[src/rtl/d_ff_n_pkg.sv]
// Shared constants and types for the d_ff_n storage primitive.
//   D_FF_N_DEFAULT_W : default word width (VGA coordinate width)
//   d_ff_n_word_t    : default-width data word
package d_ff_n_pkg;

    localparam int unsigned D_FF_N_DEFAULT_W = 11;

    typedef logic [D_FF_N_DEFAULT_W-1:0] d_ff_n_word_t;

endpackage : d_ff_n_pkg

[src/rtl/d_ff_n_bit.sv]
// Single-bit enabled flop with asynchronous active-low reset.
// Ports:
//   clk : rising-edge clock
//   rst : asynchronous active-low reset, loads RST_VAL_BIT
//   en  : capture enable, active-high
//   d   : data bit
//   q   : registered data bit
module d_ff_n_bit
    import d_ff_n_pkg::*;
#(
    parameter logic RST_VAL_BIT = 1'b0
) (
    input  logic clk,
    input  logic rst,
    input  logic en,
    input  logic d,
    output logic q
);

    logic q_q;
    logic q_d;

    // Hold unless enabled; an X on en propagates to q in simulation.
    always_comb begin
        q_d = q_q;
        if (en) begin
            q_d = d;
        end else if (!en) begin
            q_d = q_q;
        end else begin
            q_d = 1'bx;
        end
    end

    always_ff @(posedge clk or negedge rst) begin
        if (!rst) begin
            q_q <= RST_VAL_BIT;
        end else begin
            q_q <= q_d;
        end
    end

    assign q = q_q;

endmodule : d_ff_n_bit

[src/rtl/d_ff_n.sv]
// Parameterised N-bit enabled register with asynchronous active-low reset.
// Built from N single-bit flops; each gets its own bit of RST_VAL.
// Parameters:
//   N       : data width (>= 1)
//   RST_VAL : value loaded into q while rst is low
// Ports:
//   clk : rising-edge clock
//   rst : asynchronous active-low reset
//   en  : capture enable, active-high
//   d   : N-bit data word
//   q   : N-bit registered data
// Optional macro D_FF_N_ASSERT_EN compiles in behavioural assertions;
// it does not change the logic.
module d_ff_n
    import d_ff_n_pkg::*;
#(
    parameter int unsigned N       = D_FF_N_DEFAULT_W,
    parameter logic [N-1:0] RST_VAL = '0
) (
    input  logic         clk,
    input  logic         rst,
    input  logic         en,
    input  logic [N-1:0] d,
    output logic [N-1:0] q
);

    for (genvar i = 0; i < int'(N); i++) begin : g_bit
        d_ff_n_bit #(
            .RST_VAL_BIT (RST_VAL[i])
        ) u_bit (
            .clk (clk),
            .rst (rst),
            .en  (en),
            .d   (d[i]),
            .q   (q[i])
        );
    end

`ifdef D_FF_N_ASSERT_EN
    // Reset holds q at its reset value.
    a_rst_val : assert property (@(posedge clk) !rst |-> (q == RST_VAL))
        else $error("%m: q differs from RST_VAL while rst is low");

    // Disabled edge leaves q unchanged.
    a_hold : assert property (@(posedge clk)
        (rst && $past(rst) && !$past(en)) |-> $stable(q))
        else $error("%m: q changed on an edge with en low");

    // Enabled edge captures the previous cycle's d.
    a_capture : assert property (@(posedge clk)
        (rst && $past(rst) && $past(en)) |-> (q == $past(d)))
        else $error("%m: q does not match captured d");
`endif

endmodule : d_ff_n

[config.mk]
export PLATFORM = ihp-sg13g2
export DESIGN_NAME = d_ff_n
export DESIGN_NICKNAME = d
export VERILOG_FILES = /design/src/rtl/d_ff_n_pkg.sv /design/src/rtl/d_ff_n_bit.sv /design/src/rtl/d_ff_n.sv
export SDC_FILE = /design/constraint.sdc
export NUM_CORES = 1
export LEC_CHECK = 0
export ABC_AREA = 1
export BUFFER_PORTS_ARGS = -buffer_cell sg13g2_buf_2
export CAP_MARGIN = 20
export CORE_AREA = 18 18 81 84
export DETAILED_ROUTE_END_ITERATION = 10
export DIE_AREA = 0 0 99 102
export GPL_ROUTABILITY_DRIVEN = 0
export SYNTH_ARGS = -nofsm -noshare
export SYNTH_HDL_FRONTEND = slang
export SYNTH_SLANG_ARGS = --single-unit
[constraint.sdc]
create_clock -name clk -period 0.8 [get_ports clk]
set_clock_uncertainty 0.05 [all_clocks]
set_input_delay 0 -clock clk [delete_from_list [all_inputs] [get_ports clk]]
set_output_delay 0 -clock clk [all_outputs]
set_load 0.01 [all_outputs]
# After elaboration in Yosys (flattened, before gate mapping)

Index checks and enable logic that the tools add are counted.
Widths: inputs -> output; s select.

Register bits after elaboration: 11
Bits of input ports: 14
Output and inout port bits: 11
Logic and storage cells: 11

# Logic depth before layout (Yosys ltp)

Gate-level depths: netlist of the first run.

Depth in word-level cells: 0
Depth in mapped cells: 4
Depth with buffers taken out: 3

# Cells and area by module

Synthesis of the first run repeated with hierarchy kept, for this count alone.

Cell total of the unflattened synthesis: 55
Area, all modules: 978.0 um^2

Modules (own cells, without submodules):

| module     | instances | cells each | area an instance (um^2) | seq. area each (um^2) |
|---|---|---|---|---|
| d_ff_n_bit | 11        | 5          | 88.9                    | 49.0 |

# Worst setup path after synthesis of the first run

Ideal clock, no wire load.

Kind: flip-flop to flip-flop
Start: reg, netlist name g_bit[0].u_bit.q
End: reg g_bit[0].u_bit.q_q
Library setup time: 0.116 ns
Arrival: 0.244 ns
Data required time: 0.634 ns
Path slack: 0.390 ns
Cell stages (with the launch flop): 3
Buffers on the path: 0
Clock period less this slack: 0.410 ns
Cell sequence: dfrbpq_1 nand2_2 nand2_2

RTL lines:

| item                 | RTL line         | text |
|---|---|---|
| end signal, assigned | d_ff_n_bit.sv:39 | `q_q <= q_d;` |
| end, declared        | d_ff_n_bit.sv:20 | `logic q_q;` |

==> summary.txt, run 1 <==
worst slew pin tran: 97.2 ps
Avg Cell Area, Syn: 17.4 um2
Synth top area share: 53.3%
crit path time final: 718 ps
number of clock sinks: 11
First-pass DRT Iterations: 2
H-tree depth: 1
Total Routed Length: 1970 um
CP arrival: 730 ps
Max stage delay on crit path: 350 ps
pre-CTS setup slack: 196 ps
die outline width: 99 um
max FFs per register: 11
mean number of vias per cell: 4.44
power per cell area: 863 nW/um2
Crit-path slowest cell: dlygate4sd3_1
per-cell routed wire length: 22.1 um
Crit Path Class: input port to flop
final setup vio count: 0
most used cell along the critical path: buf_2
Leak Pwr: 175 nW
Final Instance Area: 1370 um2
synth top area cells: dfrbpq_1, nand2_2, nand2_1, buf_1, buf_16
hpwl dp: 1530 um
row cnt: 17
fillers: 273
Layout area overhead: 35.2%
share of cells above drive strength 1: 57.3%
Worst Setup Slack, final: 81.9 ps
cell area after synthesis: 1010 um2
final std cells w/o fill: 89
Tapcell Cnt: 0
Slew HR: 96.1%
Fmax: 1390 MHz
Worst Hold Class: flop to flop
yosys warns: 1
CP Data Required Time: 810 ps
grt total ovfl: 0
commonest non-fill, non-tap cells in the layout: buf_2, nand2_2, nand2_1, dlygate4sd3_1, dfrbpq_1
first-pass GRT wire length: 3150 um
post-synth cell types: 7
Net Count, Synth: 72
Worst-path clk slew: 70 ps
VDD IR-drop max: 0.00417 V
starting density of the core: 25.2%
max cap viols: 0
Synth Instances: 58
antenna violations before repair: 0
die area: 10100 um2
cell accounting for the most synthesized area: dfrbpq_1
DRT iter0 DRCs: 8
Nets: 104
vias in the first global route: 469
status: finished clean
Hold Slack: 246 ps
Core ar.: 4010 um2
CTS tree: done
startpoint types: input port
cell count after placement: 72
Max Transition Viols Final: 0
pins over their fanout limit: 0
GRT Total Usage: 2.99%
total power: 1.18 mW
crit path cell chain: dlygate4sd3_1 -> buf_2 -> buf_2 -> nand2_1 -> nand2_2
largest net degree at the start of global routing: 8
fin util: 34.1%
crit end category: flop
Final Hold Viols: 0
DP Area: 1120 um2
Max Buffers Root-to-Sink: 2
drt drc: 0
most common cell after layout, fill and taps aside: buf_2
CTS buffer count: 3
post-route ant nets: 0
Die Y: 102 um
IO Port Bufs: 24
Crit path max-delay family: buffers and inverters
post-route setup TNS: 0 ps
final critical-path share of the clock period: 89.8%
register bit count reported by yosys: 11
CTS root buffer: buf_2
RSZ-0062 raised after global routing: no
critical path buffer and inverter count: 3
worst skew pair latency: 170 ps
register area share after synthesis: 53.3%
via count: 395
ant diodes: 0
IO Pins: 25
crit-path max FO: 7
## layout make-up
type / instances / area (um2) / share of cell area (%)
Timing Repair Buffer: 40 / 472 / 34.5
Clock buffer: 3 / 27.2 / 1.99
Clock inverter: 1 / 5.44 / 0.398
Sequential cell: 11 / 539 / 39.4
Multi-Input combinational cell: 33 / 312 / 22.8
Inverter: 1 / 10.9 / 0.797
## what timing repair did
item,in CTS,in global routing
setup buffers,0,0
gates resized for setup,0,1
setup endpoints to repair,0,6
hold endpoints to repair,11,5
hold buffers,12,1
## cells in the mapped netlist
cell type	count
nand2_2	20
nand2_1	13
buf_1	11
dfrbpq_1	11
buf_16	1
buf_8	1
inv_4	1
## cells by family (layout without fill, tap and decap cells)
family	count (synthesis)	count (layout)	share of synthesized area [%]
buffers and inverters	14	45	15.8
DFF	11	11	53.3
and+or+nand+nor	33	33	30.9
## path summary, 6_finish.rpt
| check | cells past startpoint | slack, ps | start | end |
|---|---|---|---|---|
| setup / recovery | 5 | 80 | en | g_bit[6].u_bit.q |
| hold / removal | 2 | 250 | g_bit[5].u_bit.q | g_bit[5].u_bit.q |
| setup reg to reg | 2 | 330 | g_bit[1].u_bit.q | g_bit[1].u_bit.q |
| hold reg to reg | 2 | 250 | g_bit[5].u_bit.q | g_bit[5].u_bit.q |
| max in group asynchronous | 3 | 150 | rst | g_bit[4].u_bit.q |
| min in group asynchronous | 2 | 370 | rst | g_bit[8].u_bit.q |
## worst register-to-register path, stage delays in order, from the launching register on
cell,delay [ps]
dfrbpq_1,220
nand2_2,60
nand2_2,30
## metal layers
layer	vias up	track usage, %	wire, um
Metal5	-	0	0
Metal4	0	0	0
Metal3	0	4.61	836
Metal2	161	7.66	1130
Metal1	234	-	-
## power by group
part / switching, mW / internal, mW / total [mW]
combinational: 0.0724 / 0.103 / 0.176
sequential: 0.0186 / 0.783 / 0.802
clock: 0.122 / 0.0790 / 0.201
(Power assumes the default switching activity.)
==> inputs of run 2 (changes only) <==
Clock period 0.8 ns to 0.87 ns, I/O delays scaled along.
==> run 2 against run 1 <==
Effect of this change: hold slack worse by 230 ps; cell count down 1.1%; highest routed layer unchanged; total power down 8.6%; critical endpoint unchanged; largest cell class unchanged; global-route usage down 0.15 points; first-iteration DRC count up 38%.
==> summary.txt, run 2 (synthesis gave the netlist of run 1 again) <==
Worst Setup Slack, final: 109 ps
max FFs per register: 11
first-pass GRT wire length: 3040 um
Nets: 103
die area: 10100 um2
ant diodes: 0
power per cell area: 800 nW/um2
Final Instance Area: 1350 um2
pins over their fanout limit: 0
row cnt: 17
number of clock sinks: 11
Slew HR: 93.9%
CTS tree: done
startpoint types: input port
total power: 1.08 mW
antenna violations before repair: 0
DRT iter0 DRCs: 11
Core ar.: 4010 um2
post-CTS resize count: 0
worst skew pair latency: 170 ps
Fmax: 1310 MHz
Max Transition Viols Final: 0
final setup vio count: 0
R2R setup slack: 420 ps
Total Routed Length: 1870 um
share of cells above drive strength 1: 55.7%
status: finished clean
Hold Slack: 18.7 ps
die outline width: 99 um
largest net degree at the start of global routing: 8
Max Buffers Root-to-Sink: 2
crit end category: flop
final critical-path share of the clock period: 87.5%
Die Y: 102 um
crit path time final: 761 ps
CTS root buffer: buf_2
fillers: 272
CP Data Required Time: 880 ps
H-tree depth: 1
Post-CTS Setup Inserts: 0
CP arrival: 770 ps
VDD IR-drop max: 0.00227 V
worst slew pin tran: 152 ps
hpwl dp: 1520 um
IO Pins: 25
post-route ant nets: 0
DP Area: 1120 um2
max cap viols: 0
commonest non-fill, non-tap cells in the layout: buf_2, nand2_2, nand2_1, dlygate4sd3_1, dfrbpq_1
Final Hold Viols: 0
post-route setup TNS: 0 ps
Critical R2R Capture: g_bit[1].u_bit.q
drt drc: 0
Worst-path clk slew: 70 ps
vias in the first global route: 474
RSZ-0062 raised after global routing: no
starting density of the core: 25.2%
most common cell after layout, fill and taps aside: buf_2
Leak Pwr: 175 nW
grt total ovfl: 0
Post-CTS Hold Buffers: 11
Reg2Reg Depth: 2
CTS buffer count: 3
Layout area overhead: 33.2%
Crit Path Class: input port to flop
worst r2r src: g_bit[1].u_bit.q
First-pass DRT Iterations: 2
pre-CTS setup slack: 264 ps
per-cell routed wire length: 21.3 um
mean number of vias per cell: 4.53
Worst Hold Class: input port to async pin
crit-path max FO: 7
via count: 399
Tapcell Cnt: 0
IO Port Bufs: 24
GRT Total Usage: 2.85%
-- run 2: cell type report --
type / instances / area, um2 / area share (%)
clock buffers: 3 / 27.2 / 2.02
flip-flops and latches: 11 / 539 / 40.0
multi-input cells: 33 / 312 / 23.2
repair buffers: 39 / 452 / 33.6
inverters: 1 / 10.9 / 0.809
clock inverters: 1 / 5.44 / 0.404
-- run 2: layer usage --
layer / routed length [um] / track usage, % / vias up
Metal2: 1040 / 7.19 / 168
Metal4: 0 / 0 / 0
Metal3: 834 / 4.46 / 0
Metal5: 0 / 0 / -
Metal1: - / - / 231
-- run 2: critical path, cell delays in order --
cell           delay, ps
dlygate4sd3_1        340
buf_2                120
buf_1                160
nand2_1               90
nand2_2               40
-- run 2: stage by stage --
step           instances  utilization (%)
3_3_place_gp          72             27.9
6_report              88             33.6
3_5_place_dp          72             27.9
5_1_grt               88             33.6
2_1_floorplan         58                -
4_1_cts               87             33.2
-- run 2: worst max path at each step --
stage / from / end / cells after the start
after floorplan: g_bit[0].u_bit.q / g_bit[0].u_bit.q / 2
after global placement: en / g_bit[9].u_bit.q / 4
after detailed placement: en / g_bit[6].u_bit.q / 4
after CTS: g_bit[3].u_bit.q / q[3] / 1
after global routing: en / g_bit[6].u_bit.q / 5
final: en / g_bit[6].u_bit.q / 5
-- run 2: power by group --
group          internal [mW]  switching [mW]
Sequential             0.720          0.0167
Clock                 0.0726           0.111
Combinational         0.0918          0.0657
==> inputs of run 3 (changes only) <==
Settings changed: CTS_CLUSTER_SIZE from default to 7, REMOVE_ABC_BUFFERS from default to 1.
==> run 3 against run 2 <==
Effect of this change: maximum frequency is 0.36% lower; critical path depth stayed put; hold slack better by 14 ps; flip-flop and latch count stayed put; first-iteration DRC count is 18% lower; combinational power hardly changed; routed wire length is 2.7% lower; clock power is 5% lower; non-clock buffer count stayed put; clock-buffer cell count stayed put; cell count stayed put; critical path type unchanged.
==> summary.txt, run 3 (synthesis gave the netlist of run 1 again) <==
CTS buffer count: 3
starting density of the core: 25.2%
die area: 10100 um2
Post-CTS Setup Inserts: 0
first-pass GRT wire length: 2880 um
post-route setup TNS: 0 ps
die outline width: 99 um
per-cell routed wire length: 20.7 um
IO Pins: 25
H-tree depth: 1
DR top layer: Metal4
Worst Hold Class: input port to async pin
hpwl dp: 1510 um
worst skew pair latency: 160 ps
Worst-path clk slew: 60 ps
DRT iter0 DRCs: 9
worst slew pin tran: 155 ps
drt drc: 0
ant diodes: 0
most common cell after layout, fill and taps aside: buf_2
Metal3 WL: 811 um
final critical-path share of the clock period: 87.8%
CP Data Required Time: 870 ps
max FFs per register: 11
Hold Slack: 32.2 ps
Fmax: 1310 MHz
Nets: 103
Leak Pwr: 176 nW
CP arrival: 760 ps
CTS tree: done
max cap viols: 0
startpoint types: input port
vias in the first global route: 459
post-route ant nets: 0
mean number of vias per cell: 4.68
Register Area: 539 um2
area of the multi-input gates: 312 um2
Max Buffers Root-to-Sink: 2
cell count after placement: 72
share of cells above drive strength 1: 55.7%
pins over their fanout limit: 0
IO Port Bufs: 24
Tapcell Cnt: 0
Final Hold Viols: 0
DRT Metal2 WL: 989 um
crit path time final: 764 ps
Slew HR: 93.8%
Core ar.: 4010 um2
row cnt: 17
First-pass DRT Iterations: 2
grt total ovfl: 0
Crit Path Class: input port to flop
antenna violations before repair: 0
final setup vio count: 0
GRT Total Usage: 2.80%
Max Transition Viols Final: 0
Layout area overhead: 33.2%
via count: 412
CTS root buffer: buf_2
fillers: 270
Die Y: 102 um
Metal4 Wirelength: 22 um
number of clock sinks: 11
status: finished clean
Total Routed Length: 1820 um
power per cell area: 793 nW/um2
commonest non-fill, non-tap cells in the layout: buf_2, nand2_2, nand2_1, dlygate4sd3_1, dfrbpq_1
RSZ-0062 raised after global routing: no
crit-path max FO: 8
post-CTS resize count: 0
largest net degree at the start of global routing: 9
crit end category: flop
VDD IR-drop max: 0.00450 V
final std cells w/o fill: 88
-- run 3: path summary, 6_finish.rpt --
| check | startpoint | end | slack, ps | cells past startpoint |
|---|---|---|---|---|
| max | en | g_bit[4].u_bit.q | 110 | 5 |
| min | rst | g_bit[9].u_bit.q | 30 | 1 |
| max reg2reg | g_bit[10].u_bit.q | g_bit[10].u_bit.q | 420 | 2 |
| min reg2reg | g_bit[8].u_bit.q | g_bit[8].u_bit.q | 240 | 2 |
| max in group asynchronous | rst | g_bit[10].u_bit.q | 560 | 2 |
| min in group clk | g_bit[8].u_bit.q | g_bit[8].u_bit.q | 240 | 2 |
-- run 3: final cells by class --
| class | instances | share of cell area, % |
|---|---|---|
| clock buffer | 3 | 2.02 |
| inverter | 1 | 0.809 |
| multi-input combinational | 33 | 23.2 |
| sequential | 11 | 40.0 |
| clock inverter | 1 | 0.404 |
| timing repair buffer | 39 | 33.6 |
-- run 3: worst max-delay path, stage by stage --
cell and delay [ps]:
dlygate4sd3_1 340, buf_2 100, buf_1 170, nand2_1 100
nand2_2 50
-- run 3: timing repair --
action | CTS | global route
endpoints found under the hold margin | 11 | 0
hold buffers | 12 | 0
endpoints found under the setup margin | 0 | 0
-- run 3: where the power goes --
part | internal [mW] | switching, mW
logic | 0.0918 | 0.0654
registers | 0.721 | 0.0168
clock network | 0.0723 | 0.100
total | 0.885 | 0.183
-- run 3: per-stage QoR --
step                      cell area (um2)  total power, mW  setup slack, ps  util [%]
after detailed placement             1120            0.878              295      27.9
after global routing                 1350             1.12             83.6      33.6
after CTS                            1350             1.08              107      33.6
after floorplan                       862            0.797              426         -
after global placement               1120            0.875              324      27.9
final                                1350             1.07              106      33.6
-- run 3: per-layer routing --
layer,track usage (%),vias up
Metal1,-,233
Metal2,7.43,171
Metal3,4.09,8
Metal4,0,0
Metal5,0,-
